<file path="src/rtl/apb_initiator.sv">
// APB initiator: turns a valid/ready command into SETUP/ACCESS phases on the timer's
// APB port and returns a one-cycle response with read data, slave error and timeout status.
module apb_initiator #(
  parameter int ADDR_W  = 8,
  parameter int DATA_W  = 8,
  parameter int TIMEOUT = 16
) (
  input  logic              pclk,
  input  logic              preset,
  input  logic              cmd_valid,
  output logic              cmd_ready,
  input  logic              cmd_write,
  input  logic [ADDR_W-1:0] cmd_addr,
  input  logic [DATA_W-1:0] cmd_wdata,
  output logic              psel,
  output logic              penable,
  output logic              pwrite,
  output logic [ADDR_W-1:0] paddr,
  output logic [DATA_W-1:0] pwdata,
  input  logic              pready,
  input  logic [DATA_W-1:0] prdata,
  input  logic              pslverr,
  output logic              rsp_valid,
  output logic [DATA_W-1:0] rsp_rdata,
  output logic              rsp_err,
  output logic              rsp_timeout
);

  localparam bit TO_EN = (TIMEOUT != 0);
  localparam int CNT_W = (TIMEOUT > 0) ? $clog2(TIMEOUT + 1) : 1;
  // Abort fires while the counter holds TIMEOUT-1, i.e. during the TIMEOUT-th wait cycle.
  localparam logic [CNT_W-1:0] CNT_LAST = (TIMEOUT > 0) ? CNT_W'(TIMEOUT - 1) : '0;

  typedef enum logic [1:0] {
    ST_IDLE,
    ST_SETUP,
    ST_ACCESS
  } state_e;

  state_e            state_q, state_d;
  logic              psel_q, psel_d;
  logic              penable_q, penable_d;
  logic              pwrite_q, pwrite_d;
  logic [ADDR_W-1:0] paddr_q, paddr_d;
  logic [DATA_W-1:0] pwdata_q, pwdata_d;
  logic              rsp_valid_q, rsp_valid_d;
  logic [DATA_W-1:0] rsp_rdata_q, rsp_rdata_d;
  logic              rsp_err_q, rsp_err_d;
  logic              rsp_timeout_q, rsp_timeout_d;
  logic [CNT_W-1:0]  cnt_q, cnt_d;

  always_ff @(posedge pclk or posedge preset) begin
    if (preset) begin
      state_q       <= ST_IDLE;
      psel_q        <= 1'b0;
      penable_q     <= 1'b0;
      pwrite_q      <= 1'b0;
      paddr_q       <= '0;
      pwdata_q      <= '0;
      rsp_valid_q   <= 1'b0;
      rsp_rdata_q   <= '0;
      rsp_err_q     <= 1'b0;
      rsp_timeout_q <= 1'b0;
      cnt_q         <= '0;
    end else begin
      state_q       <= state_d;
      psel_q        <= psel_d;
      penable_q     <= penable_d;
      pwrite_q      <= pwrite_d;
      paddr_q       <= paddr_d;
      pwdata_q      <= pwdata_d;
      rsp_valid_q   <= rsp_valid_d;
      rsp_rdata_q   <= rsp_rdata_d;
      rsp_err_q     <= rsp_err_d;
      rsp_timeout_q <= rsp_timeout_d;
      cnt_q         <= cnt_d;
    end
  end

  always_comb begin
    state_d       = state_q;
    psel_d        = psel_q;
    penable_d     = penable_q;
    pwrite_d      = pwrite_q;
    paddr_d       = paddr_q;
    pwdata_d      = pwdata_q;
    rsp_valid_d   = 1'b0;
    rsp_rdata_d   = rsp_rdata_q;
    rsp_err_d     = rsp_err_q;
    rsp_timeout_d = rsp_timeout_q;
    cnt_d         = cnt_q;

    unique case (state_q)
      ST_IDLE: begin
        psel_d    = 1'b0;
        penable_d = 1'b0;
        if (cmd_valid) begin
          state_d  = ST_SETUP;
          psel_d   = 1'b1;
          paddr_d  = cmd_addr;
          pwrite_d = cmd_write;
          pwdata_d = cmd_write ? cmd_wdata : '0;
        end
      end
      ST_SETUP: begin
        state_d   = ST_ACCESS;
        penable_d = 1'b1;
        cnt_d     = '0;
      end
      ST_ACCESS: begin
        if (pready) begin
          state_d       = ST_IDLE;
          psel_d        = 1'b0;
          penable_d     = 1'b0;
          rsp_valid_d   = 1'b1;
          rsp_rdata_d   = pwrite_q ? '0 : prdata;
          rsp_err_d     = pslverr;
          rsp_timeout_d = 1'b0;
        end else if (TO_EN && (cnt_q == CNT_LAST)) begin
          state_d       = ST_IDLE;
          psel_d        = 1'b0;
          penable_d     = 1'b0;
          rsp_valid_d   = 1'b1;
          rsp_rdata_d   = '0;
          rsp_err_d     = 1'b1;
          rsp_timeout_d = 1'b1;
        end else if (TO_EN) begin
          cnt_d = cnt_q + CNT_W'(1);
        end
      end
      default: begin
        state_d   = ST_IDLE;
        psel_d    = 1'b0;
        penable_d = 1'b0;
      end
    endcase
  end

  assign cmd_ready   = (state_q == ST_IDLE);
  assign psel        = psel_q;
  assign penable     = penable_q;
  assign pwrite      = pwrite_q;
  assign paddr       = paddr_q;
  assign pwdata      = pwdata_q;
  assign rsp_valid   = rsp_valid_q;
  assign rsp_rdata   = rsp_rdata_q;
  assign rsp_err     = rsp_err_q;
  assign rsp_timeout = rsp_timeout_q;

endmodule

</file>
<file path="config.mk">
export PLATFORM = ihp-sg13g2
export DESIGN_NAME = apb_initiator
export DESIGN_NICKNAME = d
export VERILOG_FILES = /design/src/rtl/apb_initiator.sv
export SDC_FILE = /design/constraint.sdc
export NUM_CORES = 1
export LEC_CHECK = 0
export ABC_CLOCK_PERIOD_IN_PS = 1000
export BUFFER_PORTS_ARGS = -buffer_cell sg13g2_buf_2
export CAP_MARGIN = 20
export CORE_MARGIN = 35
export CORE_UTILIZATION = 45
export DETAILED_ROUTE_END_ITERATION = 8
export PLACE_DENSITY_LB_ADDON = 0.05
export SYNTH_ARGS = -nofsm -noshare
export SYNTH_HDL_FRONTEND = slang
export SYNTH_SLANG_ARGS = --single-unit
</file>
<file path="constraint.sdc">
create_clock -name pclk -period 1 [get_ports pclk]
set_clock_uncertainty 0.1 [all_clocks]
set_input_delay 0.05 -clock pclk [delete_from_list [all_inputs] [get_ports pclk]]
set_output_delay 0.05 -clock pclk [all_outputs]
set_load 0.02 [all_outputs]
</file>
==> flow_metrics.env, run 1 <==
export IMPL_crit_fanout=4
export IMPL_wl_metal3_um=3240
export IMPL_yosys_register_bits=37
export IMPL_num_tap_cells=0
export IMPL_hp_class="in -> reg"
export IMPL_detailedPlace_worstSlack_ps=-4.91
export IMPL_viasPerCell=5.39
export IMPL_relSlewSlack_pct=91.2
export IMPL_clkPwrFrac_pct=12.0
export IMPL_hold_viol=0
export IMPL_clock_fmax_mhz=991
export IMPL_area_growth_pct=46.1
export IMPL_critPathLaunchType="flip-flop"
export IMPL_vdd_drop_max_uv=9370
export IMPL_metal4_length_um=122
export IMPL_gp_congestion=0.544
export IMPL_avgSynthCellArea_um2=20.8
export IMPL_wl_per_cell_um=27.6
export IMPL_finalWirelength_um=7370
export IMPL_final_core_util_pct=70.8
export IMPL_ios=61
export IMPL_cts_tree="built"
export IMPL_intPower_mw=4.02
export IMPL_htreeDepth=3
export IMPL_antenna_found_initial=0
export IMPL_clk_pin_slew_ps=40
export IMPL_dpl_hpwl_um=5780
export IMPL_critPathCaptureType="flip-flop"
export IMPL_overflow=0
export IMPL_syn_inst=143
export IMPL_seq_area_um2=1820
export IMPL_portBuffers=60
export IMPL_grt_max_degree=9
export IMPL_coreArea_um2=6130
export IMPL_cts_sinks=37
export IMPL_dr_pass1_iters=4
export IMPL_drv_fanout=0
export IMPL_cp_required_ps=980
export IMPL_synth_area_leaders="dfrbpq_1, mux2_1, o21ai_1, nand4_1, and2_1"
export IMPL_tightestPinTransition_ps=220
export IMPL_netlist_area_um2=2970
export IMPL_seqPwrFrac_pct=55.7
export IMPL_worst_setup_path_type="reg -> reg"
export IMPL_yosysTopAreaCell="dfrbpq_1"
export IMPL_slew_violations=0
export IMPL_dieArea_um2=22900
export IMPL_yosysUniqueCellTypes=23
export IMPL_place_inst=219
export IMPL_drt_iter0_markers=71
export IMPL_synth_nets=173
export IMPL_fp_dieW_um=151
export IMPL_dr_total_vias=1439
export IMPL_clockRootBuffer="buf_4"
export IMPL_diodes=0
export IMPL_rows=20
export IMPL_ant_nets=0
export IMPL_power_switching_mw=1.45
export IMPL_grt_pass1_wl_um=10500
export IMPL_yosysWarningCount=1
export IMPL_power_total_mw=5.47
export IMPL_pwr_share_comb_pct=32.3
export IMPL_gr_usage_all_layers_pct=4.20
export IMPL_finalSetupViolCount=2
export IMPL_rsz0062_at_grt="yes"
export IMPL_yosysTopAreaCellShare_pct=61.0
export IMPL_wl_metal2_um=4010
export IMPL_cts_buffers=9
export IMPL_leakagePower_nw=149
export IMPL_num_fill_cells=271
export IMPL_grt_pass1_vias=1463
export IMPL_drv_cap=0
export IMPL_start_util_pct=48.5
export IMPL_stdcell_count=267
export IMPL_fin_crit_ps=1010
export IMPL_violations="negative setup slack"
export IMPL_swShare_pct=26.5
export IMPL_outcome="finished with violations"
export IMPL_layout_nets=296
export IMPL_power_density_nw_per_um2=1260
export IMPL_drc=0
export IMPL_fp_dieH_um=151
export IMPL_fin_ws_ps=-9.11
export IMPL_worstPathArrival_ps=990
export IMPL_multi_input_area_um2=1030
export IMPL_post_route_period_util_pct=101
export IMPL_drive_gt1_share_pct=33.0
export IMPL_synth_seq_area_share_pct=61.0
export IMPL_clk_latency_ps=220
export IMPL_clockBufferDepth=2
[flip-flops by register name (all words and copies together), names as in the netlist]
name         flops
psel             1
penable          1
rsp_rdata        8
paddr            8
rsp_err          1
pwrite           1
cnt_q            5
state_q          2
pwdata           8
rsp_valid        1
rsp_timeout      1
[Yosys cell counts]
cell and n:
dfrbpq_1 37, and2_1 10, o21ai_1 11, nand4_1 9, buf_2 1, nor2_1 3
nand2b_1 3, nand3b_1 3, mux2_1 18, buf_4 2, nor2_2 1, nand2b_2 1
nand3_1 2, nor2b_1 3, a21oi_1 5, buf_8 1, a221oi_1 4, nor2b_2 1
a22oi_1 2, nor3_2 2, inv_1 10, buf_1 2, nand2_1 12
[cell usage in the layout (no fill, tap or decap)]
| cell | n |
|---|---|
| buf_1 | 18 |
| a21oi_1 | 5 |
| inv_2 | 1 |
| a221oi_1 | 4 |
| o21ai_1 | 11 |
| nor2b_1 | 3 |
| dfrbpq_1 | 35 |
| nor2b_2 | 1 |
| dfrbpq_2 | 2 |
| nand4_1 | 9 |
| inv_1 | 12 |
| nor3_2 | 2 |
| mux2_1 | 18 |
| nand2b_1 | 3 |
| buf_2 | 66 |
| buf_4 | 12 |
| buf_8 | 2 |
| a22oi_1 | 2 |
| nand3_1 | 2 |
| nand3b_1 | 3 |
| nor2_1 | 3 |
| dlygate4sd3_1 | 29 |
| nor2_2 | 1 |
| nand2_1 | 12 |
| and2_1 | 10 |
| nand2b_2 | 1 |
[cells by family after synthesis]
group / share of synthesized area [%]
multiplexers: 11.0
buffers and inverters: 4.39
AO/OA/AOI/OAI: 7.56
AND/OR/NAND/NOR: 16.1
flip-flops: 61.0
[path summary, 6_finish.rpt]
path,startpoint,end,slack [ps],cells after the start
worst max-delay path,cnt_q[1],cnt_q[1],-9,5
worst min-delay path,pready,rsp_valid,10,3
worst max register to register,cnt_q[1],cnt_q[1],-9,5
worst min register to register,rsp_timeout,rsp_timeout,190,2
max in group asynchronous,preset,rsp_rdata[0],130,4
min in group asynchronous,preset,cnt_q[0],380,3
[per-layer routing]
| metal | up-vias | share of wire (%) | global-route usage (%) |
|---|---|---|---|
| Metal5 | - | 0 | 0 |
| Metal4 | 0 | 1.7 | 0.0376 |
| Metal3 | 28 | 44 | 6.70 |
| Metal2 | 633 | 54 | 10.5 |
| Metal1 | 778 | - | - |
[repair_timing]
item / 4_1_cts / 5_1_grt
endpoints found under the hold margin: 28 / 2
pin swaps: 1 / 5
hold buffers: 28 / 1
endpoints found under the setup margin: 4 / 19
gates resized for setup: 2 / 6
setup buffers: 3 / 4
gates cloned: 0 / 0
[per-stage QoR]
stage          cell area (um2)  hold WS (ps)  setup TNS (ps)
2_1_floorplan             2980          50.7               0
3_3_place_gp              3650           118               0
3_5_place_dp              3650           120           -4.91
4_1_cts                   4280          2.80           -4.68
5_1_grt                   4340          22.1            -182
6_report                  4340          14.8           -18.0
[power groups by stage]
stage                     combinational, mW  clock [mW]  sequential [mW]
after global placement                 1.66           0             3.04
after global routing                   1.91       0.751             3.09
after floorplan                       0.694           0             3.32
after detailed placement               1.68           0             3.07
after CTS                              1.77       0.682             3.05
final                                  1.77       0.659             3.05
[worst max-delay path, cell delays in order (launching register included)]
cell and delay [ps]:
dfrbpq_2 200, nand4_1 110, buf_2 110, nand2b_2 150
buf_1 100, a221oi_1 110
[area by class of cell]
cell class | instances | share of cell area [%]
sequential | 37 | 41.8
clock inverter | 3 | 0.376
clock buffer | 9 | 3.01
inverter | 10 | 1.29
timing repair buffer | 118 | 29.8
multi-input combinational | 90 | 23.7
No activity file was read; power rests on OpenSTA's default activity.
==> inputs of run 2 (changes only) <==
ABC_CLOCK_PERIOD_IN_PS = 1100   (was 1000)
CORE_UTILIZATION = 50   (was 45)
PLACE_DENSITY = 0.79   (was unset)
PLACE_DENSITY_LB_ADDON = unset   (was 0.05)
clock period = 1.1 ns   (was 1 ns; I/O delays follow)
==> run 2 against run 1 <==
The flow now finishes without violations. Highest routed layer unchanged. Sequential share of layout area rose by 0.98 points. Worst hold slack got worse by 9.6 ps. Critical path type is now in -> reg. Via count fell by 2.2%. Die area fell by 5.4%. Register-to-register slack improved by 90 ps. Largest cell class unchanged. First-iteration DRC count rose by 24%.
==> flow_metrics.env, run 2 (synthesis gave the netlist of run 1 again) <==
export IMPL_fp_dieH_um=147
export IMPL_drive_gt1_share_pct=30.7
export IMPL_power_density_nw_per_um2=1170
export IMPL_dr_total_vias=1408
export IMPL_antenna_found_initial=0
export IMPL_finalWirelength_um=7410
export IMPL_hp_class="in -> reg"
export IMPL_cts_sinks=37
export IMPL_post_route_period_util_pct=94.7
export IMPL_drv_fanout=0
export IMPL_htreeDepth=3
export IMPL_grt_max_degree=9
export IMPL_worst_setup_path_type="in -> reg"
export IMPL_reg2reg_setup_slack_ps=80
export IMPL_stdcell_count=257
export IMPL_hp_start="cmd_wdata[7]"
export IMPL_overflow=0
export IMPL_layout_nets=286
export IMPL_worstReg2RegEnd="rsp_rdata[7]"
export IMPL_slew_violations=0
export IMPL_layout_commonest_cell="buf_2"
export IMPL_tns_ps=0
export IMPL_reg2reg_depth=4
export IMPL_tightestPinTransition_ps=218
export IMPL_ant_nets=0
export IMPL_ios=61
export IMPL_drt_iter0_markers=88
export IMPL_num_tap_cells=0
export IMPL_fin_crit_ps=1040
export IMPL_place_inst=212
export IMPL_cp_required_ps=1110
export IMPL_clk_pin_slew_ps=40
export IMPL_final_cell_area_um2=4240
export IMPL_fp_dieW_um=147
export IMPL_start_util_pct=53.9
export IMPL_wl_per_cell_um=28.8
export IMPL_portBuffers=60
export IMPL_clockRootBuffer="buf_4"
export IMPL_clock_fmax_mhz=960
export IMPL_grt_pass1_wl_um=10700
export IMPL_coreArea_um2=5520
export IMPL_final_cell_mix="buf_2, dfrbpq_1, dlygate4sd3_1"
export IMPL_hold_viol=0
export IMPL_crit_fanout=1
export IMPL_power_switching_mw=1.35
export IMPL_vdd_drop_max_uv=5860
export IMPL_area_growth_pct=42.6
export IMPL_gp_congestion=0.549
export IMPL_cts_buffers=9
export IMPL_place_area_um2=3590
export IMPL_drv_cap=0
export IMPL_startpoint="cmd_wdata[6]"
export IMPL_dr_pass1_iters=4
export IMPL_relSlewSlack_pct=91.3
export IMPL_clockBufferDepth=2
export IMPL_pwr_share_comb_pct=31.3
export IMPL_intPower_mw=3.60
export IMPL_finalSetupViolCount=0
export IMPL_swShare_pct=27.3
export IMPL_critPathCaptureType="flip-flop"
export IMPL_crit_path_end="pwdata[6]"
export IMPL_seqPwrFrac_pct=56.3
export IMPL_num_fill_cells=215
export IMPL_rows=19
export IMPL_outcome="complete, no violations"
export IMPL_worstPathArrival_ps=1060
export IMPL_viasPerCell=5.48
export IMPL_clk_latency_ps=230
export IMPL_gr_usage_all_layers_pct=4.55
export IMPL_clkPwrFrac_pct=12.4
export IMPL_rsz0062_at_grt="no"
export IMPL_drc=0
export IMPL_critPathLaunchType="input pin"
export IMPL_power_total_mw=4.95
export IMPL_dpl_hpwl_um=5700
export IMPL_cts_tree="built"
export IMPL_grt_pass1_vias=1523
export IMPL_reg2reg_from="state_q[1]"
export IMPL_diodes=0
export IMPL_leakagePower_nw=119
export IMPL_dieArea_um2=21600
-- run 2: cell types whose count changed in the layout (fill, tap and decap cells not counted) --
cell and delta:
inv_1 +1, dlygate4sd3_1 -2, inv_2 -1, buf_8 +1, dfrbpq_1 +1, buf_2 -6, buf_4 -2, dfrbpq_2 -1
buf_1 -1
-- run 2: cell type report --
cell class / count / area [um2] / share of cell area [%]
sequential: 37 / 1810 / 42.8
timing repair buffer: 108 / 1190 / 28.2
multi-input combinational: 90 / 1030 / 24.3
clock buffer: 9 / 131 / 3.08
inverter: 10 / 54.4 / 1.28
clock inverter: 3 / 16.3 / 0.385
-- run 2: routing by layer --
layer,vias to the layer above,track usage [%],wire length (um)
Metal5,-,0,0
Metal4,0,0,81
Metal3,17,7.40,3310
Metal2,638,11.2,4020
Metal1,753,-,-
-- run 2: timing repair --
action / 4_1_cts / 5_1_grt
gates resized for setup: 0 / 1
endpoints found under the hold margin: 25 / 1
hold buffers: 26 / 1
setup buffers: 0 / 6
endpoints found under the setup margin: 0 / 9
-- run 2: through the flow --
| step | hold slack, ps | utilization [%] | setup WS, ps |
|---|---|---|---|
| 4_1_cts | 4.72 | 75.5 | 5.61 |
| 3_5_place_dp | 130 | 65.1 | 15.0 |
| 6_report | 5.16 | 76.9 | 58.5 |
| 5_1_grt | 6.08 | 76.9 | 1.31 |
| 2_1_floorplan | 55.7 | - | 94.1 |
| 3_3_place_gp | 126 | 65.1 | 80.7 |
-- run 2: worst min path at each step --
stage                    to  slack (ps)  depth (start not counted)
2_1_floorplan  rsp_rdata[0]          60                          2
6_report          pwdata[7]           5                          3
3_3_place_gp   rsp_rdata[4]         130                          3
4_1_cts           pwdata[7]           5                          3
5_1_grt           pwdata[7]           6                          3
3_5_place_dp   rsp_rdata[6]         130                          3
-- run 2: power groups by stage --
stage | clock (mW) | combinational, mW | sequential (mW)
detailed placement | 0 | 1.48 | 2.80
floorplan | 0 | 0.631 | 3.02
finish | 0.616 | 1.55 | 2.79
global route | 0.674 | 1.67 | 2.83
global placement | 0 | 1.45 | 2.78
CTS | 0.622 | 1.54 | 2.78
-- run 2: critical path: stages --
cell	delay, ps
dlygate4sd3_1	360
buf_2	70
and2_1	70
dlygate4sd3_1	390
mux2_1	110
==> inputs of run 3 (changes only) <==
ABC_CLOCK_PERIOD_IN_PS = 1110   (was 1100)
clock period = 1.11 ns   (was 1.1 ns; I/O delays follow)
==> run 3 against run 2 <==
Die area did not move. Combinational power hardly changed. Power down 1.2%. Largest power group unchanged.
==> flow_metrics.env, run 3 (synthesis gave the netlist of run 1 again) <==
export IMPL_cts_sinks=37
export IMPL_clk_latency_ps=220
export IMPL_ios=61
export IMPL_fp_dieH_um=147
export IMPL_power_density_nw_per_um2=1180
export IMPL_grt_max_degree=9
export IMPL_place_area_um2=3560
export IMPL_rows=19
export IMPL_overflow=0
export IMPL_worstReg2RegEnd="rsp_rdata[6]"
export IMPL_portBuffers=60
export IMPL_reg2reg_depth=4
export IMPL_seqPwrFrac_pct=56.4
export IMPL_crit_fanout=8
export IMPL_cts_tree="built"
export IMPL_outcome="complete, no violations"
export IMPL_cts_resized_gates=0
export IMPL_start_util_pct=53.9
export IMPL_critPathBufInv=1
export IMPL_post_route_period_util_pct=97.8
export IMPL_critPathCaptureType="flip-flop"
export IMPL_layout_commonest_cell="buf_2"
export IMPL_final_cell_mix="buf_2, dfrbpq_1, dlygate4sd3_1"
export IMPL_coreArea_um2=5520
export IMPL_clock_fmax_mhz=921
export IMPL_wl_per_cell_um=30.7
export IMPL_stdcell_count=256
export IMPL_power_total_mw=4.89
export IMPL_tightestPinTransition_ps=250
export IMPL_grt_pass1_wl_um=10700
export IMPL_final_cell_area_um2=4160
export IMPL_gp_congestion=0.553
export IMPL_startpoint="state_q[1]"
export IMPL_crit_path_end="rsp_rdata[6]"
export IMPL_layout_nets=285
export IMPL_worst_setup_path_type="reg -> reg"
export IMPL_fin_crit_ps=1090
export IMPL_clockRootBuffer="buf_4"
export IMPL_dr_total_vias=1490
export IMPL_dpl_hpwl_um=5990
export IMPL_leakagePower_nw=117
export IMPL_swShare_pct=27.4
export IMPL_gr_usage_all_layers_pct=4.61
export IMPL_clk_pin_slew_ps=40
export IMPL_whs_path_depth=3
export IMPL_antenna_found_initial=0
export IMPL_path_delay_family="simple AND/OR/NAND/NOR gates"
export IMPL_clockBufferDepth=2
export IMPL_hp_class="in -> reg"
export IMPL_reg2reg_from="state_q[1]"
export IMPL_finalWirelength_um=7870
export IMPL_grt_pass1_vias=1422
export IMPL_finalSetupViolCount=0
export IMPL_drt_iter0_markers=98
export IMPL_cp_slowest_stage_delay_ps=260
export IMPL_hold_viol=0
export IMPL_htreeDepth=3
export IMPL_fp_dieW_um=147
export IMPL_cts_buffers=9
export IMPL_drv_cap=0
export IMPL_place_inst=212
export IMPL_cp_required_ps=1100
export IMPL_dieArea_um2=21600
export IMPL_pwr_share_comb_pct=31.4
export IMPL_viasPerCell=5.82
export IMPL_dr_pass1_iters=4
export IMPL_clkPwrFrac_pct=12.2
export IMPL_intPower_mw=3.55
export IMPL_vdd_drop_max_uv=10800
export IMPL_reg2reg_setup_slack_ps=20
export IMPL_path_cells="nor2b_2, buf_1, nand4_1, o21ai_1"
export IMPL_fin_hold_ws_ps=8.00
export IMPL_diodes=0
export IMPL_drc=0
export IMPL_worstPathArrival_ps=1070
export IMPL_relSlewSlack_pct=90.0
export IMPL_critPathLaunchType="flip-flop"
export IMPL_cp_depth=4
export IMPL_cp_slowest_cell="dfrbpq_1"
export IMPL_drive_gt1_share_pct=30.5
export IMPL_ant_nets=0
export IMPL_drv_fanout=0
export IMPL_power_switching_mw=1.34
export IMPL_slew_violations=0
export IMPL_area_growth_pct=39.9
export IMPL_num_tap_cells=0
run 3: cell count changes in the layout (fill, tap and decap cells not counted):
cell | previous run | this run
dlygate4sd3_1 | 27 | 24
buf_1 | 17 | 19
dfrbpq_2 | 1 | 0
dfrbpq_1 | 36 | 37
buf_8 | 3 | 0
buf_2 | 60 | 63
run 3: power groups by stage:
stage,logic (mW),clock network (mW),registers [mW]
6_report,1.54,0.598,2.76
2_1_floorplan,0.625,0,2.99
3_5_place_dp,1.47,0,2.78
4_1_cts,1.52,0.611,2.76
3_3_place_gp,1.44,0,2.75
5_1_grt,1.66,0.667,2.80
run 3: worst register-to-register path: stages, from the launching register on:
cell	delay (ps)
dfrbpq_1	260
nor2b_2	190
buf_1	180
nand4_1	160
o21ai_1	70
run 3: per-layer routing:
| metal | up-vias | routed length (um) | GRT usage, % |
|---|---|---|---|
| Metal1 | 757 | - | - |
| Metal2 | 690 | 4280 | 11.7 |
| Metal3 | 43 | 3360 | 7.24 |
| Metal4 | 0 | 220 | 0 |
| Metal5 | - | 0 | 0 |
run 3: metrics by stage:
stage                     worst slack (ps)  util [%]  setup TNS (ps)
after floorplan                        104         -               0
after global placement                73.2      64.5               0
after detailed placement             -18.9      64.5           -43.6
after CTS                             12.3      74.0               0
after global routing                 -30.7      75.4           -52.3
final                                 24.6      75.4               0
run 3: layout make-up:
cell class                 instances  area (um2)
sequential                        37        1810
fill                             239        1360
timing repair buffer             107        1120
multi-input combinational         90        1030
clock buffer                       9         131
inverter                          10        54.4
clock inverter                     3        16.3
run 3: worst min path at each step:
stage,from,slack (ps),to
4_1_cts,cmd_wdata[4],1,pwdata[4]
6_report,cmd_wdata[7],8,pwdata[7]
2_1_floorplan,prdata[0],60,rsp_rdata[0]
3_5_place_dp,prdata[0],130,rsp_rdata[0]
5_1_grt,cmd_wdata[7],0.02,pwdata[7]
3_3_place_gp,prdata[4],130,rsp_rdata[4]
run 3: what timing repair did:
item | 4_1_cts | 5_1_grt
endpoints found under the setup margin | 2 | 11
setup buffers | 2 | 6
pin swaps | 1 | 1
hold endpoints to repair | 21 | 2
hold buffers | 22 | 2
